File: src/rtl/seg_scan_capture.sv
// Capture side of a 4-digit multiplexed 7-segment display. It samples the scanned segment and
// digit lines, waits for each dwell to settle, decodes it and assembles complete 4-digit frames.
module seg_scan_capture #(
    parameter int unsigned SETTLE  = 4,
    parameter int unsigned TIMEOUT = 16384,
    parameter int unsigned CNT_W   = 15
) (
    input  logic        clk,
    input  logic        rst_n,
    input  logic [7:0]  seg_in,
    input  logic [3:0]  way_in,
    output logic [15:0] digits,
    output logic [3:0]  dp,
    output logic [3:0]  blank,
    output logic [3:0]  glyph_err,
    output logic        frame_stb,
    output logic        frame_valid,
    output logic        scan_err
);

    localparam int unsigned SEG_W = 8;
    localparam int unsigned WAY_W = 4;
    localparam int unsigned NIB_W = 4;
    localparam int unsigned DW_W  = (SETTLE > 1) ? $clog2(SETTLE) : 1;

    localparam logic [DW_W-1:0]  DW_LAST = DW_W'(SETTLE - 1);
    localparam logic [CNT_W-1:0] TO_MAX  = CNT_W'(TIMEOUT);
    localparam logic [CNT_W-1:0] TO_LAST = CNT_W'(TIMEOUT - 1);

    logic [SEG_W-1:0] r_seg, p_seg;
    logic [WAY_W-1:0] r_way, p_way;
    logic [DW_W-1:0]  dwell;
    logic             armed;
    logic [WAY_W-1:0] mask;
    logic [CNT_W-1:0] to_cnt;

    logic             chg_c, one_c, multi_c, armed_n_c, cap_c, to_fire_c;
    logic [DW_W-1:0]  dwell_n_c;
    logic [1:0]       cap_idx_c;
    logic [WAY_W-1:0] mask_n_c;
    logic [NIB_W-1:0] dec_val_c;
    logic             dec_ok_c, dec_blank_c;

    // Dwell tracking: a held one-hot (way,seg) pair is captured once, after SETTLE cycles.
    always_comb begin
        chg_c     = {r_way, r_seg} != {p_way, p_seg};
        one_c     = $onehot(r_way);
        multi_c   = $countones(r_way) > 1;
        dwell_n_c = dwell;
        if (chg_c || !one_c) begin
            dwell_n_c = '0;
        end else if (dwell != DW_LAST) begin
            dwell_n_c = dwell + DW_W'(1);
        end
        armed_n_c = armed | chg_c;
        cap_c     = one_c && armed_n_c && (dwell_n_c == DW_LAST);
        to_fire_c = !cap_c && (to_cnt == TO_LAST);
    end

    always_comb begin
        cap_idx_c = 2'd0;
        for (int k = 0; k < int'(WAY_W); k++) begin
            if (r_way[k]) cap_idx_c = 2'(k);
        end
        mask_n_c = mask | (4'b0001 << cap_idx_c);
    end

    // Glyph decode of a..g; 0011111 is read as b rather than the alternate 6.
    always_comb begin
        dec_ok_c    = 1'b1;
        dec_val_c   = 4'h0;
        dec_blank_c = (r_seg[7:1] == 7'b0000000);
        case (r_seg[7:1])
            7'b1111110: dec_val_c = 4'h0;
            7'b0110000: dec_val_c = 4'h1;
            7'b1101101: dec_val_c = 4'h2;
            7'b1111001: dec_val_c = 4'h3;
            7'b0110011: dec_val_c = 4'h4;
            7'b1011011: dec_val_c = 4'h5;
            7'b1011111: dec_val_c = 4'h6;
            7'b1110000: dec_val_c = 4'h7;
            7'b1110010: dec_val_c = 4'h7;
            7'b1111111: dec_val_c = 4'h8;
            7'b1111011: dec_val_c = 4'h9;
            7'b1110011: dec_val_c = 4'h9;
            7'b1110111: dec_val_c = 4'hA;
            7'b0011111: dec_val_c = 4'hB;
            7'b1001110: dec_val_c = 4'hC;
            7'b0111101: dec_val_c = 4'hD;
            7'b1001111: dec_val_c = 4'hE;
            7'b1000111: dec_val_c = 4'hF;
            default:    dec_ok_c  = 1'b0;
        endcase
    end

    always_ff @(posedge clk or negedge rst_n) begin
        if (!rst_n) begin
            r_seg       <= '0;
            r_way       <= '0;
            p_seg       <= '0;
            p_way       <= '0;
            dwell       <= '0;
            armed       <= 1'b0;
            mask        <= '0;
            to_cnt      <= '0;
            digits      <= '0;
            dp          <= '0;
            blank       <= '0;
            glyph_err   <= '0;
            frame_stb   <= 1'b0;
            frame_valid <= 1'b0;
            scan_err    <= 1'b0;
        end else begin
            r_seg     <= seg_in;
            r_way     <= way_in;
            p_seg     <= r_seg;
            p_way     <= r_way;
            dwell     <= dwell_n_c;
            armed     <= armed_n_c & ~cap_c;
            scan_err  <= multi_c;
            frame_stb <= 1'b0;

            if (cap_c) begin
                to_cnt <= '0;
            end else if (to_cnt != TO_MAX) begin
                to_cnt <= to_cnt + CNT_W'(1);
            end

            if (cap_c) begin
                dp[cap_idx_c] <= r_seg[0];
                if (dec_blank_c) begin
                    digits[{cap_idx_c, 2'b00} +: NIB_W] <= '0;
                    blank[cap_idx_c]                    <= 1'b1;
                    glyph_err[cap_idx_c]                <= 1'b0;
                end else if (dec_ok_c) begin
                    digits[{cap_idx_c, 2'b00} +: NIB_W] <= dec_val_c;
                    blank[cap_idx_c]                    <= 1'b0;
                    glyph_err[cap_idx_c]                <= 1'b0;
                end else begin
                    blank[cap_idx_c]                    <= 1'b0;
                    glyph_err[cap_idx_c]                <= 1'b1;
                end
                if (mask_n_c == 4'b1111) begin
                    mask        <= '0;
                    frame_stb   <= 1'b1;
                    frame_valid <= 1'b1;
                end else begin
                    mask <= mask_n_c;
                end
            end else if (to_fire_c) begin
                // Scan stalled: drop validity and the partial frame, keep the last values.
                frame_valid <= 1'b0;
                mask        <= '0;
            end
        end
    end

endmodule

File: config.mk
export PLATFORM = ihp-sg13g2
export DESIGN_NAME = seg_scan_capture
export DESIGN_NICKNAME = d
export VERILOG_FILES = /design/src/rtl/seg_scan_capture.sv
export SDC_FILE = /design/constraint.sdc
export NUM_CORES = 1
export LEC_CHECK = 0
export CAP_MARGIN = 5
export CORE_ASPECT_RATIO = 0.75
export CORE_UTILIZATION = 55
export CTS_CLUSTER_DIAMETER = 80
export DETAILED_ROUTE_END_ITERATION = 6
export DONT_BUFFER_PORTS = 1
export PLACE_DENSITY_LB_ADDON = 0.08
export SLEW_MARGIN = 5
export SYNTH_ARGS = -nofsm -noshare
export SYNTH_HDL_FRONTEND = slang
export SYNTH_SLANG_ARGS = --single-unit
File: constraint.sdc
create_clock -name clk -period 1.45 [get_ports clk]
set_input_delay 0.29 -clock clk [delete_from_list [all_inputs] [get_ports clk]]
set_output_delay 0.29 -clock clk [all_outputs]
set_load 0.05 [all_outputs]
==> flow_metrics.tcl, run 1 <==
set metrics [dict create \
    run_status "complete, but fails checks" \
    violations "max-fanout violations" \
    crit_top_cell "buf_2" \
    synth_area_um2 6460 \
    grt_first_pass_wirelength_mm 15.6 \
    core-area_um2 11300 \
    clk_pin_slew_ps 30 \
    ioPinCount 45 \
    layout_commonest_cell "dfrbpq_1" \
    grt_antenna_before_repair 0 \
    holdWs_ps 63.1 \
    grt_pass1_vias 2569 \
    netlist_instances 314 \
    overflow 0 \
    final_cell_mix "69 x dfrbpq_1, 34 x buf_1, 24 x nor2_1, 24 x mux2_1" \
    worstMarginPinSlew_ps 273 \
    end_kind "flip-flop" \
    io_buffers 0 \
    wl_per_cell_um 25.9 \
    wl_mm 9.88 \
    synth_comb_area_leader "simple AND/OR/NAND/NOR gates" \
    cpPeakStageDelay_ps 200 \
    setup_viol 0 \
    yosysUniqueCellTypes 32 \
    h-tree-depth 4 \
    syn-num-nets 328 \
    synth_xor_area_frac 0.0606 \
    ctsLongestPathBuffers 2 \
    cts_tree "built" \
    dr.pass1.iters 4 \
    num_rows 24 \
    vias 2386 \
    layout-drive-gt1-share 0.152 \
    leakagePower_nw 304 \
    area_growth_pct 13.2 \
    nets 395 \
    critPathLaunch "r_seg[6]$_DFF_PN0_" \
    synth_compound_area_frac 0.0514 \
    via_per_inst 6.25 \
    die_height_um 129 \
    taps 0 \
    hp-class "primary input to async pin" \
    die_w_um 160 \
    place.gp.congestion 0.475 \
    drcViolationCount 0 \
    startpoint_type "flip-flop" \
    synthMuxAreaShare 0.0764 \
    final_max_slew_viol_count 0 \
    cts-root-buf "buf_4" \
    crit_chain "buf_8, buf_4, nand2_2, nor4_1, a221oi_1, nand4_1, buf_2, buf_2, nor2b_2, mux2_1" \
    clk_latency_ps 330 \
    ys_seq_area_frac 0.584 \
    ant_nets 0 \
    drv_cap 0 \
    numCtsBuffers 17 \
    die-area_um2 20600 \
    fin_skew_ps 4.24 \
    diodes 0 \
    cellPowerDensity_nw_per_um2 603 \
    worstSetupPathType "flip-flop to flip-flop" \
    rsz0062_at_grt "yes" \
    drt-initial-drc-count 98 \
    period_minus_slack_ps 1380 \
    place_area_um2 6570 \
    post-route-period-util 0.952 \
    synthSimpleGateAreaFrac 0.174 \
    synth_ff_type "dfrbpq_1" \
    synth_area_per_cell_um2 20.6 \
    hold_violations 0 \
    ir_worst_vdd_uv 8520 \
    maxSlewHeadroom 0.891 \
    start_util 0.571 \
    ys_warn_count 1 \
    fmax_ghz 0.725 \
    crit_slowest_cell "dfrbpq_2" \
    crit_required_ps 1660 \
    n_fill_cell 506 \
    ys_ff_latch 77 \
    clock-sinks 77 \
    grt_max_degree 78 \
    finish.instance_area_um2 7320 \
    worstPathMaxFanout 6 \
    critical_path_arrival_ps 1590 \
    drv_fanout 1 \
    grtUsageTotal 0.0681 \
    dp_hpwl_mm 7.09 \
    r2r-start "r_seg[6]$_DFF_PN0_" \
]
power breakdown:
| part | total (mW) | switching (mW) | internal, mW |
|---|---|---|---|
| logic | 0.143 | 0.0663 | 0.0767 |
| registers | 2.90 | 0.0217 | 2.87 |
| clock network | 1.38 | 0.540 | 0.836 |
| total | 4.42 | 0.628 | 3.79 |
metrics by stage:
step                std cells  utilization  power, mW  setup TNS (ps)  setup slack (ps)
finish                    382        0.646       4.42               0              70.0
global route              382        0.646       4.54            -245             -30.8
CTS                       376        0.636       4.42               0              1.71
detailed placement        342        0.580       3.03            -220             -37.9
global placement          342        0.580       3.03           -10.4             -3.05
floorplan                 314            -       3.01               0              25.4
state kept, by name, summed over array words and instances, names as in the netlist, 2 cells and up:
| register | count |
|---|---|
| p_seg | 8 |
| r_way | 4 |
| glyph_err | 4 |
| dp | 4 |
| blank | 4 |
| to_cnt | 15 |
| dwell | 2 |
| mask | 4 |
| digits | 16 |
| p_way | 4 |
| r_seg | 8 |
critical path: cells and delay by family, from the launching register on:
| kind | cells | cell delay [ps] |
|---|---|---|
| simple gates | 4 | 440 |
| compound gates | 1 | 80 |
| mux | 1 | 180 |
| buf+inv | 4 | 340 |
| flops | 1 | 200 |
cells by family (layout without fill, tap and decap cells):
kind of cell           after synthesis  count (layout)
buffers and inverters               29              97
XOR/XNOR                            27              27
flip-flops                          77              77
multiplexers                        27              27
AO/OA/AOI/OAI                       34              34
AND/OR/NAND/NOR                    120             120
path summary, 6_finish.rpt:
kind / to / slack (ps) / cells after the start
worst max register to register: digits[15]$_DFFE_PN0P_ / 70 / 10
worst max-delay path: digits[15]$_DFFE_PN0P_ / 70 / 10
max in group asynchronous: to_cnt[8]$_DFFE_PN0P_ / 1340 / 0
min in group clk: p_seg[6]$_DFF_PN0_ / 240 / 0
worst min-delay path: mask[0]$_DFFE_PN0P_ / 60 / 0
worst min register to register: p_seg[6]$_DFF_PN0_ / 240 / 0
cell usage after synthesis (2+ instances only):
master,n,share of area
a21o_1,2,0.0039
a21oi_1,10,0.014
a221oi_1,2,0.0045
a22oi_1,3,0.0050
and2_1,9,0.013
and3_1,8,0.016
and4_1,3,0.0067
buf_1,4,0.0045
buf_2,2,0.0028
buf_8,7,0.026
dfrbpq_1,77,0.58
inv_1,14,0.012
mux2_1,25,0.070
mux2_2,2,0.0062
nand2_1,20,0.022
nand2b_1,3,0.0042
nand3_1,15,0.021
nand4_1,11,0.019
nor2_1,25,0.028
nor2b_1,3,0.0042
nor3_1,9,0.013
nor3_2,3,0.0076
nor4_1,5,0.0084
o21ai_1,17,0.024
or2_1,3,0.0042
xnor2_1,19,0.043
xor2_1,8,0.018
layer usage:
layer   wire, um  up-vias  track usage
Metal2      4840     1083        0.155
Metal5         0        -            0
Metal1         -     1282            -
Metal4        92        0            0
Metal3      4950       21        0.122
timing repair:
| item | in CTS | in global routing |
|---|---|---|
| hold buffers | 12 | 0 |
| pin swaps | 4 | 12 |
| hold endpoints to repair | 12 | 0 |
| endpoints found under the setup margin | 25 | 40 |
| setup buffers | 2 | 6 |
| resized for setup | 1 | 25 |
layout make-up:
| cell class | count | area (um2) | area share |
|---|---|---|---|
| repair buffers | 63 | 673 | 0.0920 |
| clock inverters | 3 | 16.3 | 0.00223 |
| inverters | 14 | 76.2 | 0.0104 |
| multi-input cells | 208 | 2370 | 0.324 |
| flip-flops and latches | 77 | 3790 | 0.517 |
| clock buffers | 17 | 392 | 0.0536 |
No activity file was read; power rests on OpenSTA's default activity.
==> run 2, diff against run 1 <==
--- a/config.mk
+++ b/config.mk
@@ -5,8 +5,9 @@
 export SDC_FILE = /design/constraint.sdc
 export NUM_CORES = 1
 export LEC_CHECK = 0
+export ABC_AREA = 1
 export CAP_MARGIN = 5
-export CORE_ASPECT_RATIO = 0.75
+export CORE_ASPECT_RATIO = 0.5
 export CORE_UTILIZATION = 55
 export CTS_CLUSTER_DIAMETER = 80
 export DETAILED_ROUTE_END_ITERATION = 6
==> flow_metrics.tcl, run 2 <==
set metrics [dict create \
    run_status "complete, but fails checks" \
    violations "max-fanout violations" \
    numCtsBuffers 17 \
    netlist_instances 373 \
    worstPathMaxFanout 6 \
    ant_nets 0 \
    wl_metal4_um 289 \
    power_frac_clock 0.436 \
    hold_violations 0 \
    ys_warn_count 1 \
    fin_ws_ps 101 \
    synth_area_um2 6310 \
    r2r-start "r_way[1]$_DFF_PN0_" \
    whs_path_depth 0 \
    grtUsageTotal 0.0703 \
    wirelength_metal2_mm 5.24 \
    area_growth_pct 17.8 \
    setup_viol 0 \
    final_cell_mix "68 x dfrbpq_1, 65 x nand2_1, 39 x inv_1" \
    rrSetupSlack_ps 100 \
    grt_max_degree 78 \
    whs_endpoint "r_seg[5]$_DFF_PN0_" \
    ys_top_cells_by_count "81 x nand2_1, 77 x dfrbpq_1, 38 x nand3_1" \
    h-tree-depth 4 \
    synth_area_per_cell_um2 16.9 \
    rsz0062_at_grt "yes" \
    num_rows 19 \
    clk_pin_slew_ps 30 \
    cellPowerDensity_nw_per_um2 715 \
    place_ws_ps -2.85 \
    netSwitchingFraction 0.140 \
    critical_path_arrival_ps 1520 \
    cts_hold_buf 0 \
    overflow 0 \
    ys_seq_area_frac 0.598 \
    rr_worst_depth 11 \
    clock-sinks 77 \
    diodes 0 \
    power.share.combinational 0.020 \
    drv_cap 0 \
    yosysTopAreaCellShare 0.598 \
    fmax_ghz 0.741 \
    n_fill_cell 517 \
    hp-class "primary input to flip-flop" \
    ctsLongestPathBuffers 2 \
    cts_tree "built" \
    reg_top3 "digits x16, to_cnt x15" \
    holdWs_ps 26.9 \
    ir_worst_vdd_uv 9620 \
    period_minus_slack_ps 1350 \
    reg2reg_to "digits[8]$_DFFE_PN0P_" \
    clk_latency_ps 290 \
    cts-root-buf "buf_8" \
    top_register "digits" \
    hold_start "seg_in[5]" \
    maxSlewHeadroom 0.880 \
    wl_metal3_mm 4.58 \
    layout_commonest_cell "dfrbpq_1" \
    synth_ff_type "dfrbpq_1" \
    die-area_um2 20700 \
    seqCellArea_um2 3790 \
    die_height_um 111 \
    taps 0 \
    multiInputGateArea_um2 2320 \
    yosys.area.top_type "dfrbpq_1" \
    p_sw_mw 0.746 \
    io_buffers 0 \
    wl_per_cell_um 23.7 \
    via_per_inst 6.15 \
    fin_skew_ps 3.69 \
    crit_slowest_cell "dfrbpq_2" \
    drt-initial-drc-count 156 \
    yosysMostFrequentCell "nand2_1" \
    place.gp.congestion 0.479 \
    crit_chain "xnor2_1, nand2_1, nor2_2, nand2_2, nor2_2, nand3_1, nor2_2, nand3_1, buf_2, nand2_2, nand2_2" \
    cpPeakStageDelay_ps 210 \
    grt_first_pass_wirelength_mm 16.5 \
    power_frac_seq 0.545 \
    drcViolationCount 0 \
    layout-drive-gt1-share 0.190 \
    dr.pass1.iters 4 \
    syn-num-nets 387 \
    largest_register_ffs 16 \
    yosysUniqueCellTypes 27 \
    intPower_mw 4.57 \
    leakagePower_nw 263 \
    drv_fanout 1 \
    vias 2620 \
    worstMarginPinSlew_ps 300 \
    dp_hpwl_mm 7.31 \
    yosys-top-cells-area "dfrbpq_1 60%, nand2_1 9.3%, nand3_1 5.5%" \
    final_max_slew_viol_count 0 \
    worstSetupPathType "flip-flop to flip-flop" \
    end_kind "flip-flop" \
    post-route-period-util 0.930 \
    ys_ff_latch 77 \
    die_w_um 187 \
    grt_pass1_vias 2696 \
    grt_antenna_before_repair 0 \
    core-area_um2 10900 \
    start_util 0.581 \
    p_total_mw 5.32 \
    crit_required_ps 1630 \
    startpoint_type "flip-flop" \
    ioPinCount 45 \
    wl_mm 10.1 \
    nets 439 \
]
## run 2: kinds of logic (layout without fill, tap and decap cells)
family	count (synthesis)	count (layout)	synth area share
AO/OA/AOI/OAI	19	19	0.0285
XOR/XNOR	13	13	0.0299
buffers and inverters	44	97	0.0520
flip-flops	77	77	0.598
AND/OR/NAND/NOR	220	220	0.292
## run 2: through the flow
step	cell area (um2)	TNS (ps)	util	std cells
5_1_grt	7440	-221	0.685	426
3_5_place_dp	6400	-2.85	0.589	394
3_3_place_gp	6400	0	0.589	394
2_1_floorplan	6310	0	-	373
4_1_cts	7170	0	0.661	414
6_report	7440	0	0.685	426
## run 2: how the worst max path moves through the flow
stage	slack, ps	start	endpoint	depth (start not counted)
after floorplan	130	r_way[3]$_DFF_PN0_	blank[1]$_DFFE_PN0P_	11
after global placement	30	r_way[3]$_DFF_PN0_	mask[0]$_DFFE_PN0P_	8
after detailed placement	-3	r_way[1]$_DFF_PN0_	digits[13]$_DFFE_PN0P_	11
after CTS	4	r_way[3]$_DFF_PN0_	mask[0]$_DFFE_PN0P_	8
after global routing	-20	r_way[1]$_DFF_PN0_	digits[10]$_DFFE_PN0P_	11
final	100	r_way[1]$_DFF_PN0_	digits[8]$_DFFE_PN0P_	11
## run 2: layer usage
metal | global-route usage | part of all wire
Metal4 | 0 | 0.029
Metal5 | 0 | 0
Metal2 | 0.164 | 0.52
Metal3 | 0.122 | 0.45
## run 2: repair_timing
item | in CTS | in global routing
endpoints found under the setup margin | 4 | 46
resized for setup | 1 | 49
pin swaps | 0 | 15
setup buffers | 0 | 12
## run 2: critical path, delay by kind of cell, from the launching register on
family | cells | cell delay, ps
flip-flops | 1 | 210
buffers and inverters | 1 | 140
AND/OR/NAND/NOR | 9 | 790
XOR/XNOR | 1 | 100
## run 2: final cells by class
type,instances,area share
clock buffers,17,0.101
clock inverters,3,0.00220
inverters,39,0.0298
multi-input cells,252,0.312
flip-flops and latches,77,0.510
repair buffers,38,0.0454
## run 2: power groups by stage
stage / clock [mW] / sequential (mW) / combinational [mW]
after floorplan: 0 / 2.91 / 0.0665
after global placement: 0 / 2.91 / 0.0843
after detailed placement: 0 / 2.92 / 0.0851
after CTS: 2.35 / 2.89 / 0.0860
after global routing: 2.44 / 2.90 / 0.117
final: 2.32 / 2.90 / 0.104
==> run 3, diff against run 2 <==
==> constraint.sdc (replaced) <==
create_clock -name clk -period 1.1 [get_ports clk]
set_input_delay 0.055 -clock clk [delete_from_list [all_inputs] [get_ports clk]]
set_output_delay 0.055 -clock clk [all_outputs]
set_load 0.05 [all_outputs]
==> flow_metrics.tcl, run 3 (synthesized netlist as in run 2, its figures left out) <==
set metrics [dict create \
    fin_cells 498 \
    violations "negative hold slack, max-fanout violations, negative setup slack" \
    crit_chain "xnor2_1, nand2_1, nand2_1, nand2_2, nor2_2, nand3_1, nor2_2, buf_8, nand3_1, buf_2, nand2_1, nand2_1" \
    worstPathMaxFanout 7 \
    rr_worst_depth 12 \
    rrSetupSlack_ps -270 \
    startpoint_type "flip-flop" \
    worstMarginPinSlew_ps 297 \
    cts_tree "built" \
    grt_pass1_vias 2980 \
    drt-initial-drc-count 173 \
    area_growth_pct 29.3 \
    clk_latency_ps 290 \
    largest_register_ffs 16 \
    layout_commonest_cell "buf_1" \
    maxSlewHeadroom 0.881 \
    cellPowerDensity_nw_per_um2 891 \
    layout-drive-gt1-share 0.175 \
    h-tree-depth 4 \
    tns_ps -10020 \
    drv_cap 0 \
    cts_hold_buf 12 \
    cts-root-buf "buf_8" \
    core-area_um2 10900 \
    run_status "complete, but fails checks" \
    ioPinCount 45 \
    cpPeakStageDelay_ps 220 \
    dp.cells 448 \
    post-route-period-util 1.25 \
    ctsLongestPathBuffers 2 \
    r2r-start "r_way[1]$_DFF_PN0_" \
    p_total_mw 7.27 \
    final_max_slew_viol_count 0 \
    overflow 0 \
    wl_metal3_mm 4.90 \
    period_minus_slack_ps 1370 \
    io_buffers 0 \
    final_cell_mix "75 x buf_1, 70 x nand2_1, 67 x dfrbpq_1" \
    reg_top3 "digits x16, to_cnt x15" \
    grt_max_degree 78 \
    grtUsageTotal 0.0792 \
    top_register "digits" \
    vias 2860 \
    worstSetupPathType "flip-flop to flip-flop" \
    setup_viol 48 \
    crit_slowest_cell "dfrbpq_2" \
    place_area_um2 6890 \
    end_kind "flip-flop" \
    clock-sinks 77 \
    grt_first_pass_wirelength_mm 18.7 \
    ir_worst_vdd_uv 14600 \
    fin_skew_ps 4.34 \
    grt_antenna_before_repair 0 \
    crit_top_cell "nand2_1" \
    num_rows 19 \
    fin_ws_ps -271 \
    hp-class "primary input to async pin" \
    hold_violations 77 \
    wl_metal4_um 181 \
    die_w_um 187 \
    crit_required_ps 1270 \
    start_util 0.581 \
    fmax_ghz 0.730 \
    wl_per_cell_um 23.0 \
    dr.pass1.iters 4 \
    die-area_um2 20700 \
    place.gp.congestion 0.497 \
    diodes 0 \
    multiInputGateArea_um2 2320 \
    via_per_inst 5.74 \
    seqCellArea_um2 3790 \
    clk_pin_slew_ps 30 \
    nets 499 \
    holdWs_ps -137 \
    numCtsBuffers 17 \
    finish.instance_area_um2 8160 \
    leakagePower_nw 236 \
    critical_path_arrival_ps 1550 \
    taps 0 \
    die_height_um 111 \
    n_fill_cell 442 \
    dp_hpwl_mm 8.06 \
    drcViolationCount 0 \
    reg2reg_to "digits[9]$_DFFE_PN0P_" \
    wirelength_metal2_mm 6.40 \
    wl_mm 11.5 \
    drv_fanout 1 \
    rsz0062_at_grt "yes" \
    ant_nets 0 \
]
## run 3: cell count changes in the layout (fill, tap and decap cells not counted), moves of 2 or more
| cell | change |
|---|---|
| dlygate4sd3_1 | +12 |
| buf_4 | -2 |
| a21oi_2 | +2 |
| a21oi_1 | -2 |
| buf_1 | +54 |
| nand2_2 | -5 |
| buf_2 | +2 |
| buf_8 | +6 |
| nand2_1 | +5 |
## run 3: per-stage QoR
| step | utilization | worst slack, ps |
|---|---|---|
| after floorplan | - | -201 |
| after global placement | 0.635 | -306 |
| after detailed placement | 0.635 | -364 |
| after CTS | 0.747 | -230 |
| after global routing | 0.751 | -383 |
| final | 0.751 | -271 |
## run 3: worst max path at each step
stage | from | to | slack [ps] | cells after the start
finish | r_way[1]$_DFF_PN0_ | digits[9]$_DFFE_PN0P_ | -270 | 12
global placement | r_way[1]$_DFF_PN0_ | digits[14]$_DFFE_PN0P_ | -310 | 11
CTS | r_way[3]$_DFF_PN0_ | digits[9]$_DFFE_PN0P_ | -230 | 12
detailed placement | r_way[1]$_DFF_PN0_ | digits[15]$_DFFE_PN0P_ | -360 | 11
floorplan | r_way[3]$_DFF_PN0_ | blank[1]$_DFFE_PN0P_ | -200 | 11
global route | r_seg[4]$_DFF_PN0_ | digits[8]$_DFFE_PN0P_ | -380 | 12
## run 3: area by class of cell
cell class / count / share of cell area
timing repair buffer: 98 / 0.119
multi-input combinational: 252 / 0.284
clock buffer: 29 / 0.103
inverter: 39 / 0.0278
clock inverter: 3 / 0.00200
sequential: 77 / 0.465
## run 3: what timing repair did
action,in CTS,in global routing
setup endpoints to repair,50,52
pin swaps,7,7
resized for setup,28,14
setup buffers,8,2
endpoints found under the hold margin,89,77
## run 3: power breakdown
group	switching, mW	total (mW)	internal, mW
clock network	0.942	3.25	2.30
logic	0.0967	0.199	0.102
registers	0.0314	3.83	3.79
## run 3: layer usage
metal,up-vias,track usage,share of wire
Metal1,1520,-,-
Metal2,1296,0.195,0.56
Metal3,44,0.128,0.43
Metal4,0,0,0.016
Metal5,-,0,0
## run 3: worst max-delay path, delay by kind of cell, from the launching register on
kind          cells  cell delay [ps]
simple gates      9              700
flops             1              220
buf+inv           2              220
xor+xnor          1              110
